--- src/rtl/music_sequencer.sv ---
// ROM-driven note sequencer: walks an address window, waits out the ROM read latency,
// then holds each note for a tempo-scaled beat with a trailing articulation gap.
module music_sequencer #(
  parameter int BEAT_CYCLES = 12_500_000,
  parameter int GAP_CYCLES  = 1_250_000
) (
  input  logic       clk,
  input  logic       rst_n,
  input  logic       play,
  input  logic       stop,
  input  logic       pause,
  input  logic       loop_en,
  input  logic [1:0] tempo,
  input  logic [7:0] start_addr,
  input  logic [7:0] end_addr,
  output logic [7:0] rom_addr,
  input  logic [7:0] rom_note,
  output logic [5:0] note,
  output logic       gate,
  output logic       busy,
  output logic       done
);

  // Eight spare bits so the x8 tempo shift can never overflow the counter.
  localparam int CW = $clog2(BEAT_CYCLES) + 8;
  localparam logic [CW-1:0] BEAT_BASE = CW'(BEAT_CYCLES);
  localparam logic [CW-1:0] GAP_BASE  = CW'(GAP_CYCLES);

  localparam logic [1:0] S_IDLE  = 2'd0;
  localparam logic [1:0] S_FETCH = 2'd1;
  localparam logic [1:0] S_LATCH = 2'd2;
  localparam logic [1:0] S_HOLD  = 2'd3;

  logic [1:0]    state_q, state_d;
  logic [7:0]    addr_q, addr_d;
  logic [7:0]    start_q, start_d;
  logic [7:0]    end_q, end_d;
  logic [5:0]    note_q, note_d;
  logic [CW-1:0] cnt_q, cnt_d;
  logic [1:0]    tempo_q, tempo_d;
  logic          done_q, done_d;

  logic [CW-1:0] beat;
  logic [CW-1:0] gate_limit;
  logic          beat_end;
  logic          unused_note_hi;

  assign beat           = BEAT_BASE << tempo_q;
  assign gate_limit     = beat - GAP_BASE;
  assign beat_end       = (cnt_q == beat - CW'(1));
  assign unused_note_hi = ^rom_note[7:6];

  always_comb begin
    state_d = state_q;
    addr_d  = addr_q;
    start_d = start_q;
    end_d   = end_q;
    note_d  = note_q;
    cnt_d   = cnt_q;
    tempo_d = tempo_q;
    done_d  = 1'b0;
    if (stop) begin
      state_d = S_IDLE;
      note_d  = '0;
    end else begin
      case (state_q)
        S_IDLE: begin
          if (play) begin
            start_d = start_addr;
            end_d   = end_addr;
            addr_d  = start_addr;
            state_d = S_FETCH;
          end
        end
        S_FETCH: state_d = S_LATCH;
        S_LATCH: begin
          note_d  = rom_note[5:0];
          cnt_d   = '0;
          tempo_d = tempo;
          state_d = S_HOLD;
        end
        S_HOLD: begin
          if (!pause) begin
            if (beat_end) begin
              if (addr_q != end_q) begin
                addr_d  = addr_q + 8'd1;
                state_d = S_FETCH;
              end else if (loop_en) begin
                addr_d  = start_q;
                state_d = S_FETCH;
              end else begin
                state_d = S_IDLE;
                note_d  = '0;
                done_d  = 1'b1;
              end
            end else begin
              cnt_d = cnt_q + CW'(1);
            end
          end
        end
        default: state_d = S_IDLE;
      endcase
    end
  end

  always_ff @(posedge clk or negedge rst_n) begin
    if (!rst_n) begin
      state_q <= S_IDLE;
      addr_q  <= '0;
      start_q <= '0;
      end_q   <= '0;
      note_q  <= '0;
      cnt_q   <= '0;
      tempo_q <= '0;
      done_q  <= 1'b0;
    end else begin
      state_q <= state_d;
      addr_q  <= addr_d;
      start_q <= start_d;
      end_q   <= end_d;
      note_q  <= note_d;
      cnt_q   <= cnt_d;
      tempo_q <= tempo_d;
      done_q  <= done_d;
    end
  end

  // Gate is the only combinational output so pause silences the note immediately.
  assign gate     = (state_q == S_HOLD) && (note_q != 6'd0) && !pause && (cnt_q < gate_limit);
  assign busy     = (state_q != S_IDLE);
  assign rom_addr = addr_q;
  assign note     = note_q;
  assign done     = done_q;

endmodule
--- config.mk ---
export PLATFORM = ihp-sg13g2
export DESIGN_NAME = music_sequencer
export DESIGN_NICKNAME = d
export VERILOG_FILES = /design/src/rtl/music_sequencer.sv
export SDC_FILE = /design/constraint.sdc
export NUM_CORES = 1
export LEC_CHECK = 0
export BUFFER_PORTS_ARGS = -buffer_cell sg13g2_buf_4
export CAP_MARGIN = 20
export CORE_ASPECT_RATIO = 2
export CORE_MARGIN = 20
export CORE_UTILIZATION = 60
export DETAILED_ROUTE_END_ITERATION = 12
export MAX_ROUTING_LAYER = Metal4
export PLACE_DENSITY_LB_ADDON = 0.15
export RECOVER_POWER = 25
export REMOVE_ABC_BUFFERS = 1
export SLEW_MARGIN = 10
export SYNTH_ARGS = -nofsm -noshare
export SYNTH_HDL_FRONTEND = slang
export SYNTH_SLANG_ARGS = --single-unit
export TNS_END_PERCENT = 10
--- constraint.sdc ---
create_clock -name clk -period 2.3 [get_ports clk]
set_clock_uncertainty 0.05 [all_clocks]
set_input_delay 0.345 -clock clk [delete_from_list [all_inputs] [get_ports clk]]
set_output_delay 0.345 -clock clk [all_outputs]
set_load 0.005 [all_outputs]
==> metrics.txt, run 1 <==
status finished with violations; failing checks fanout limit; Power Density 448 nW/um^2; dpl cell area 8420 sq um; P&R area growth vs syn 17.9%; post-layout minimum cycle time 2.20 ns; max_slew headroom 79.9%; sequential area share after synthesis 41.8%; first-pass GRT wire length 26000 microns; fmax 454 MHz; first drt pass iteration count 5; max-fanout violation count 1; Core Footprint 12800 sq um; tap cells 0; clock transition at the registers of the reported paths 0.03 ns; Final Hold Viols 0; routed wire length 16600 microns; Ys Warns 1; Slew Limit Fails 0; CP endpoint gate; VDD IR max 3.99 mV; Die H 202 microns; most common cell after layout, fill and taps aside dfrbpq_1; worst hold start stop; critical path arrival 1.81 ns; Via Count 4029; initial antenna violation count 0; CP max FO 8; die width 121 microns; Worst Setup Slack, final 0.0985 ns; cell area after synthesis 7850 sq um; period utilization 95.7%; Max Root-Sink Buffers 2; WHS 0.162 ns; Leak 287 nW; CTS tree built; crit path launch tempo_q[1]; Final nets 611; Rows 42; Num Clock Sinks 67; Max Cap Viol 0; Mapped Cells 507; Die ar. 24400 sq um; Metal3 wire length 5890 microns; CTS Buf Count 17; DPL Wire Length 13100 microns; Initial Util 61.3%; Reg2Reg Setup Slack 0.17 ns; detailed-route DRC error count 0; share of post-route cells with drive strength above 1 13.4%; grt total ovfl 0; Routed WL per cell 28.2 microns; Post-CTS Setup Bufs 0; Placer Congestion 0.616; most frequent cells in the layout 66 x dfrbpq_1, 46 x buf_4, 44 x o21ai_1, 42 x buf_1, 40 x inv_1; Syn Area/Cell 15.5 sq um; critical path class flip-flop to output pin; Final Cell Area 9260 sq um; pre-CTS setup slack 0.206 ns; reg2reg end cnt_q[18]; Boundary Pins 49; largest net degree at the start of global routing 17; reg2reg start tempo_q[0]; # setup viols final 0; worst-skew pair later-pin latency 0.29 ns; Register-to-Register Path Depth 8; vias per std cell 6.83; Clk Tree Root Cell buf_8; Least-Margin Pin Slew 0.505 ns; DRT antenna net count 0; Diodes inserted 0; Netlist cell types 33; routed length on Metal2 9130 microns; GRT Overall Usage 13.3%; number of DRC markers in iteration 0 337; CP Launch Type flip-flop; post-synthesis sequential element count 67; class of the most critical hold timing path primary input to flip-flop; H-tree depth 4; port bufs 46; crit end category output pin; vias in the first global route 3883; Critical Path RT 1.90 ns; WL Metal4 1590 microns
-- per-stage QoR --
stage	utilization (%)	instances	TNS (ns)	total power [mW]
6_report	72.3	590	0	4.15
2_1_floorplan	-	463	-0.0433	2.37
5_1_grt	72.3	590	-0.000453	4.29
3_5_place_dp	65.8	560	0	2.66
3_3_place_gp	65.8	560	0	2.63
4_1_cts	72.2	590	0	4.15
-- timing repair --
item                       4_1_cts  5_1_grt
setup endpoints to repair        1       10
hold buffers                     0        0
gates resized for setup          1        6
pin swaps                        0        3
-- critical path, stage by stage (launching register included) --
cell and delay (ns):
dfrbpq_2 0.22, buf_4 0.13, buf_2 0.13, nand2b_1 0.09, o21ai_1 0.06, a22oi_1 0.15, nor2_1 0.07, o21ai_1 0.11
nand3_1 0.15, a221oi_1 0.23, buf_4 0.16
-- per-layer routing --
layer | share of wire, % | GRT usage [%] | up-vias
Metal1 | - | - | 1988
Metal2 | 55 | 27.6 | 1843
Metal3 | 35 | 11.7 | 198
Metal4 | 9.6 | 1.16 | 0
Metal5 | 0 | - | -
-- layout make-up --
cell class | count | area, sq um
Inverter | 28 | 154
Multi-Input combinational cell | 368 | 3950
Fill cell | 582 | 3540
Sequential cell | 67 | 3280
Timing Repair Buffer | 97 | 1050
Clock buffer | 17 | 749
Clock inverter | 13 | 70.8
-- power breakdown --
| group | switching, mW | internal [mW] |
|---|---|---|
| Clock | 0.421 | 1.06 |
| Sequential | 0.148 | 1.84 |
| Combinational | 0.341 | 0.337 |
| Total | 0.910 | 3.24 |
-- cells in the mapped netlist, drive strengths merged --
cell type	instances	share of area (%)
a21o	14	2.3
a21oi	34	4.0
a221oi	5	0.92
a22oi	16	2.2
and2	14	1.6
and3	6	0.97
and4	3	0.55
buf	44	6.1
dfrbpq	67	42
inv	28	1.9
mux2	33	7.6
nand2	31	2.9
nand2b	10	1.2
nand3	20	2.3
nand3b	2	0.32
nand4	12	1.7
nor2	29	2.7
nor2b	9	1.0
nor3	11	1.3
nor4	19	2.8
o21ai	44	5.1
or2	22	2.5
or3	7	1.1
or4	6	1.1
xnor2	8	1.5
xor2	13	2.4
-- sequential cells by signal, indices dropped and copies added (netlist names) --
name      count
cnt_q        32
done          1
end_q         8
note          6
rom_addr      8
start_q       8
state_q       2
tempo_q       2
-- kinds of logic after synthesis --
| logic type | share of synthesized area, % |
|---|---|
| DFF | 41.8 |
| and+or+nand+nor | 24.1 |
| muxes | 7.63 |
| xor gates and xnor gates | 3.88 |
| AOI/OAI and AO/OA | 14.5 |
| buffers and inverters | 8.09 |
-- how the worst min path moves through the flow --
stage                     cells after the start         end
after floorplan                               2   cnt_q[31]
after global placement                        1  start_q[1]
after detailed placement                      1  start_q[3]
after CTS                                     2  state_q[0]
after global routing                          2  state_q[0]
final                                         2  state_q[0]
(Power assumes the default switching activity.)
==> inputs of run 2 (changes only) <==
--- a/constraint.sdc
+++ b/constraint.sdc
@@ -4,2 +4,2 @@
 set_output_delay 0.345 -clock clk [all_outputs]
-set_load 0.005 [all_outputs]
+set_load 0.1 [all_outputs]
==> metrics.txt, run 2 (synthesis results as in run 1) <==
share of post-route cells with drive strength above 1 11.9% (was 13.4%); class of the most critical hold timing path primary input to flip-flop (unchanged); Psw 1.09 mW (was 0.910 mW); GRT Overall Usage 13.2% (was 13.3%); Final Hold Viols 0 (unchanged); Clk pwr share 34.3% (was 35.6%); period utilization 93.9% (was 95.7%); Reg2Reg Setup Slack 0.25 ns (was 0.17 ns); Hold Path Cell Cnt 3 (was 2); Max Root-Sink Buffers 2 (unchanged); H-tree depth 4 (unchanged); port bufs 46 (unchanged); worst path buffer plus inverter count 3 (unchanged); post-layout minimum cycle time 2.16 ns (was 2.20 ns); clock transition at the registers of the reported paths 0.03 ns (about the same); fmax 463 MHz (was 454 MHz); Register-to-Register Path Depth 9 (was 8); Worst Setup Slack, final 0.140 ns (was 0.0985 ns); cell-internal power 3.24 mW (about the same); Routed WL per cell 27.7 microns (was 28.2 microns); WHS 0.166 ns (was 0.162 ns); Clk Tree Root Cell buf_8 (unchanged); # setup viols final 0 (unchanged); cts hold-fix bufs 0 (unchanged); dpl cell area 8450 sq um (was 8420 sq um); sequential power share 46.0% (was 48.0%); Slowest-stage cell, CP dfrbpq_2 (was a221oi_1); crit-path cells buf_2 -> buf_2 -> nand2b_1 -> o21ai_1 -> a22oi_1 -> nor2_1 -> o21ai_1 -> nand3_1 -> a221oi_1 -> buf_8 (was buf_4 -> buf_2 -> nand2b_1 -> o21ai_1 -> a22oi_1 -> nor2_1 -> o21ai_1 -> nand3_1 -> a221oi_1 -> buf_4); P&R area growth vs syn 18.1% (was 17.9%); DRT antenna net count 0 (unchanged); grt total ovfl 0 (unchanged); worst hold start tempo[0] (was stop); worst-skew pair later-pin latency 0.30 ns (was 0.29 ns); max_slew headroom 87.4% (was 79.9%); tap cells 0 (unchanged); most frequent cells in the layout 66 x dfrbpq_1, 53 x buf_1, 44 x o21ai_1, 44 x buf_4, 41 x inv_1 (was 66 x dfrbpq_1, 46 x buf_4, 44 x o21ai_1, 42 x buf_1, 40 x inv_1); CTS Buf Count 17 (unchanged); VDD IR max 8.51 mV (was 3.99 mV); logic gate share of total power 19.7% (was 16.4%); vias in the first global route 3805 (was 3883); Placer Congestion 0.595 (was 0.616); first-pass GRT wire length 25700 microns (was 26000 microns); CP Launch Type flip-flop (unchanged); reg2reg start tempo_q[0] (unchanged); Max Cap Viol 0 (unchanged); critical path arrival 1.76 ns (was 1.81 ns); Post-Place Cells 565 (was 560); pre-CTS setup slack 0.258 ns (was 0.206 ns); number of DRC markers in iteration 0 308 (was 337); failing checks fanout limit (unchanged); Layout Cells excl Fill 595 (was 590); Least-Margin Pin Slew 0.315 ns (was 0.505 ns); crit end category output pin (unchanged); critical path class flip-flop to output pin (unchanged); max reg flops 32 (unchanged); CTS tree built (unchanged); first drt pass iteration count 4 (was 5); Die H 202 microns (unchanged); hold endpoint tempo_q[0] (was state_q[0]); unrepaired setup endpoints after global routing no; Max stage delay on crit path 0.24 ns (was 0.23 ns); Final nets 616 (was 611); detailed-route DRC error count 0 (unchanged); reg2reg end note[1] (was cnt_q[18]); routed wire length 16500 microns (was 16600 microns); Via Count 4078 (was 4029); initial antenna violation count 0 (unchanged); largest net degree at the start of global routing 17 (unchanged); Boundary Pins 49 (unchanged); max-fanout violation count 1 (unchanged); CP max FO 8 (unchanged); Final Cell Area 9280 sq um (was 9260 sq um); most common cell after layout, fill and taps aside dfrbpq_1 (unchanged); Power Density 466 nW/um^2 (was 448 nW/um^2); Core Footprint 12800 sq um (unchanged); die width 121 microns (unchanged); Leak 284 nW (was 287 nW); vias per std cell 6.85 (was 6.83); Critical Path RT 1.90 ns (about the same); CP top delay family compound AO/OA/AOI/OAI gates (unchanged); Die ar. 24400 sq um (unchanged); Diodes inserted 0 (unchanged); status finished with violations (unchanged); Sw Share 25.1% (was 21.9%); Rows 42 (unchanged); Biggest register cnt_q (unchanged); Slew Limit Fails 0 (unchanged); DPL Wire Length 12800 microns (was 13100 microns); Num Clock Sinks 67 (unchanged); Initial Util 61.3% (unchanged)
==> run 2: how the worst max path moves through the flow <==
| stage | from | to | slack [ns] | cells after the start |
|---|---|---|---|---|
| after floorplan | tempo_q[1] | gate | -0.03 | 7 |
| after global placement | tempo_q[0] | rom_addr[3] | 0.30 | 9 |
| after detailed placement | tempo_q[0] | note[1] | 0.26 | 10 |
| after CTS | tempo_q[1] | gate | 0.04 | 10 |
| after global routing | tempo_q[0] | note[1] | 0.03 | 10 |
| final | tempo_q[1] | gate | 0.14 | 10 |
==> run 2: per-stage QoR <==
| step | util (%) | total power, mW | setup TNS (ns) |
|---|---|---|---|
| final | 72.4 | 4.33 | 0 |
| after global routing | 72.4 | 4.48 | 0 |
| after CTS | 72.5 | 4.34 | 0 |
| after detailed placement | 66.0 | 2.83 | 0 |
| after global placement | 66.0 | 2.81 | 0 |
| after floorplan | - | 2.55 | -0.0710 |
==> run 2: power groups by stage <==
stage / Clock, mW / Sequential, mW / Combinational (mW)
after detailed placement: 0 / 2.00 / 0.836
after global routing: 1.55 / 2.01 / 0.915
final: 1.48 / 1.99 / 0.852
after floorplan: 0 / 2.14 / 0.407
after CTS: 1.50 / 1.99 / 0.851
after global placement: 0 / 1.99 / 0.817
==> run 2: repair_timing <==
| item | CTS | global route |
|---|---|---|
| setup buffers | 0 | 0 |
| setup endpoints to repair | 1 | 1 |
| gates resized for setup | 2 | 2 |
| endpoints found under the hold margin | 0 | 0 |
==> run 2: worst register-to-register path: cells and delay by family (launching register included) <==
family	cells	stage delay (ns)
simple gates	4	0.84
buf+inv	2	0.30
flops	1	0.19
compound gates	3	0.56
==> run 2: cell type report <==
class,instances,area [sq um]
clock buffer,17,749
clock inverter,13,70.8
fill,587,3530
inverter,28,152
multi-input combinational,368,3940
sequential,67,3280
timing repair buffer,102,1080
==> run 2: per-layer routing <==
| metal | GRT usage, % | up-vias | routed length [microns] |
|---|---|---|---|
| Metal5 | - | - | 0 |
| Metal4 | 1.22 | 0 | 1730 |
| Metal3 | 11.5 | 246 | 5850 |
| Metal2 | 27.3 | 1832 | 8870 |
| Metal1 | - | 2000 | - |
==> inputs of run 3 (changes only) <==
- CORE_MARGIN: 20 -> 35
- CORE_UTILIZATION: 60 -> 45
==> metrics.txt, run 3 (synthesis results as in run 1) <==
status finished with violations (unchanged); failing checks fanout limit (unchanged); Register Area 3280 sq um (about the same); Leak 538 nW (was 284 nW); Least-Margin Pin Slew 0.431 ns (was 0.315 ns); H-tree depth 4 (unchanged); Psw 1.09 mW (about the same); share of post-route cells with drive strength above 1 12.8% (was 11.9%); CP max FO 7 (was 8); CTS tree built (unchanged); multi-input logic area 3940 sq um (unchanged); crit-path cells buf_8 -> nor2b_1 -> nand2_1 -> a22oi_1 -> o21ai_1 -> nand4_1 -> nand3_1 -> a221oi_1 -> buf_4 (was buf_2 -> buf_2 -> nand2b_1 -> o21ai_1 -> a22oi_1 -> nor2_1 -> o21ai_1 -> nand3_1 -> a221oi_1 -> buf_8); first drt pass iteration count 4 (unchanged); most frequent cells in the layout 67 x dfrbpq_1, 46 x buf_4, 44 x o21ai_1, 41 x inv_1, 38 x buf_1 (was 66 x dfrbpq_1, 53 x buf_1, 44 x o21ai_1, 44 x buf_4, 41 x inv_1); crit end category output pin (unchanged); P&R area growth vs syn 17.6% (was 18.1%); Via Count 3917 (was 4078); max reg flops 32 (unchanged); Post-CTS Setup Bufs 0 (unchanged); critical path arrival 1.72 ns (was 1.76 ns); Diodes inserted 0 (unchanged); vias in the first global route 3793 (was 3805); period utilization 91.9% (was 93.9%); hold endpoint state_q[0] (was tempo_q[0]); Register-to-Register Path Depth 11 (was 9); most common cell after layout, fill and taps aside dfrbpq_1 (unchanged); grt total ovfl 0 (unchanged); pre-CTS setup slack 0.291 ns (was 0.258 ns); reg2reg start tempo_q[1] (was tempo_q[0]); Die ar. 42000 sq um (was 24400 sq um); DPL Wire Length 13600 microns (was 12800 microns); Critical Path RT 1.90 ns (about the same); clock transition at the registers of the reported paths 0.03 ns (about the same); # setup viols final 0 (unchanged); sequential power share 45.8% (was 46.0%); Power Density 469 nW/um^2 (was 466 nW/um^2); PostCTS Resize Cnt 0 (was 2); WHS 0.161 ns (was 0.166 ns); Reg2Reg Setup Slack 0.30 ns (was 0.25 ns); Max stage delay on crit path 0.24 ns (about the same); initial antenna violation count 0 (unchanged); Core Footprint 16900 sq um (was 12800 sq um); Metal3 wire length 6690 microns (was 5850 microns); reg2reg end cnt_q[5] (was note[1]); routed length on Metal2 9260 microns (was 8870 microns); Routed WL per cell 29.2 microns (was 27.7 microns); fmax 473 MHz (was 463 MHz); largest net degree at the start of global routing 17 (unchanged); Slowest-stage cell, CP dfrbpq_1 (was dfrbpq_2); Die H 257 microns (was 202 microns); post-layout minimum cycle time 2.11 ns (was 2.16 ns); setup TNS 0 ns (unchanged); Clk pwr share 34.4% (was 34.3%); Layout Cells excl Fill 585 (was 595); Slew Limit Fails 0 (unchanged); tap cells 0 (unchanged); CP Launch Type flip-flop (unchanged); WL Metal4 1110 microns (was 1730 microns); Hold Path Cell Cnt 2 (was 3); cts hold-fix bufs 0 (unchanged); Worst Setup Slack, final 0.185 ns (was 0.140 ns); Max Cap Viol 0 (unchanged); logic gate share of total power 19.7% (about the same); detailed-route DRC error count 0 (unchanged); Final Hold Viols 0 (unchanged); Placer Congestion 0.629 (was 0.595); Clk Tree Root Cell buf_8 (unchanged); Sw Share 25.1% (about the same); Rows 48 (was 42); cell-internal power 3.24 mW (about the same); unrepaired setup endpoints after global routing no (unchanged); Final Power 4.33 mW (about the same); port bufs 46 (unchanged); Post-Place Cells 555 (was 565); CTS Buf Count 17 (unchanged); Num Clock Sinks 67 (unchanged); Biggest register cnt_q (unchanged); GRT Overall Usage 7.87% (was 13.2%); max-fanout violation count 1 (unchanged); worst hold start stop (was tempo[0]); number of DRC markers in iteration 0 248 (was 308); Max Root-Sink Buffers 2 (unchanged); Boundary Pins 49 (unchanged); CP top delay family simple AND/OR/NAND/NOR gates (was compound AO/OA/AOI/OAI gates); max_slew headroom 82.8% (was 87.4%); class of the most critical hold timing path primary input to flip-flop (unchanged); first-pass GRT wire length 26300 microns (was 25700 microns); DRT antenna net count 0 (unchanged); routed wire length 17100 microns (was 16500 microns); die width 163 microns (was 121 microns); vias per std cell 6.70 (was 6.85); Fillers 942 (was 587); critical path class flip-flop to output pin (unchanged); worst-skew pair later-pin latency 0.30 ns (about the same); worst path buffer plus inverter count 2 (was 3); VDD IR max 4.71 mV (was 8.51 mV); Final nets 606 (was 616); Initial Util 46.5% (was 61.3%)
==> run 3: changes by cell type in the layout (fill, tap and decap cells not counted), sizes merged <==
| cell | before | now |
|---|---|---|
| buf | 119 | 109 |
==> run 3: worst max path at each step <==
stage | from | to | slack, ns | cells past startpoint
2_1_floorplan | tempo_q[1] | gate | -0.03 | 7
3_3_place_gp | tempo_q[1] | cnt_q[11] | 0.34 | 10
3_5_place_dp | tempo_q[1] | cnt_q[5] | 0.29 | 12
4_1_cts | tempo_q[1] | gate | 0.17 | 9
5_1_grt | cnt_q[19] | gate | 0.006 | 9
6_report | tempo_q[1] | gate | 0.19 | 9
==> run 3: layout make-up <==
class	count	share of cell area, %
sequential	67	35.5
multi-input combinational	368	42.6
inverter	28	1.65
clock buffer	17	8.11
timing repair buffer	92	11.3
clock inverter	13	0.766
==> run 3: metrics by stage <==
step	utilization (%)	cell area, sq um
6_report	54.7	9240
4_1_cts	54.7	9250
3_3_place_gp	49.9	8430
5_1_grt	54.7	9240
2_1_floorplan	-	7370
3_5_place_dp	49.9	8430
==> run 3: power by group through the flow <==
| stage | Combinational (mW) | Sequential (mW) | Clock (mW) |
|---|---|---|---|
| final | 0.855 | 1.99 | 1.49 |
| after global routing | 0.927 | 2.01 | 1.56 |
| after CTS | 0.864 | 1.99 | 1.51 |
| after detailed placement | 0.862 | 2.00 | 0 |
| after global placement | 0.845 | 1.99 | 0 |
| after floorplan | 0.407 | 2.14 | 0 |
==> run 3: per-layer routing <==
layer	GRT usage (%)	share of wire (%)
Metal5	-	0
Metal4	0.425	6.5
Metal3	7.70	39
Metal2	15.5	54
==> run 3: worst register-to-register path, delay by kind of cell (launching register included) <==
kind,cells,stage delay [ns]
AND/OR/NAND/NOR,3,0.52
AO/OA/AOI/OAI,4,0.44
buffers and inverters,4,0.63
flip-flops,1,0.24
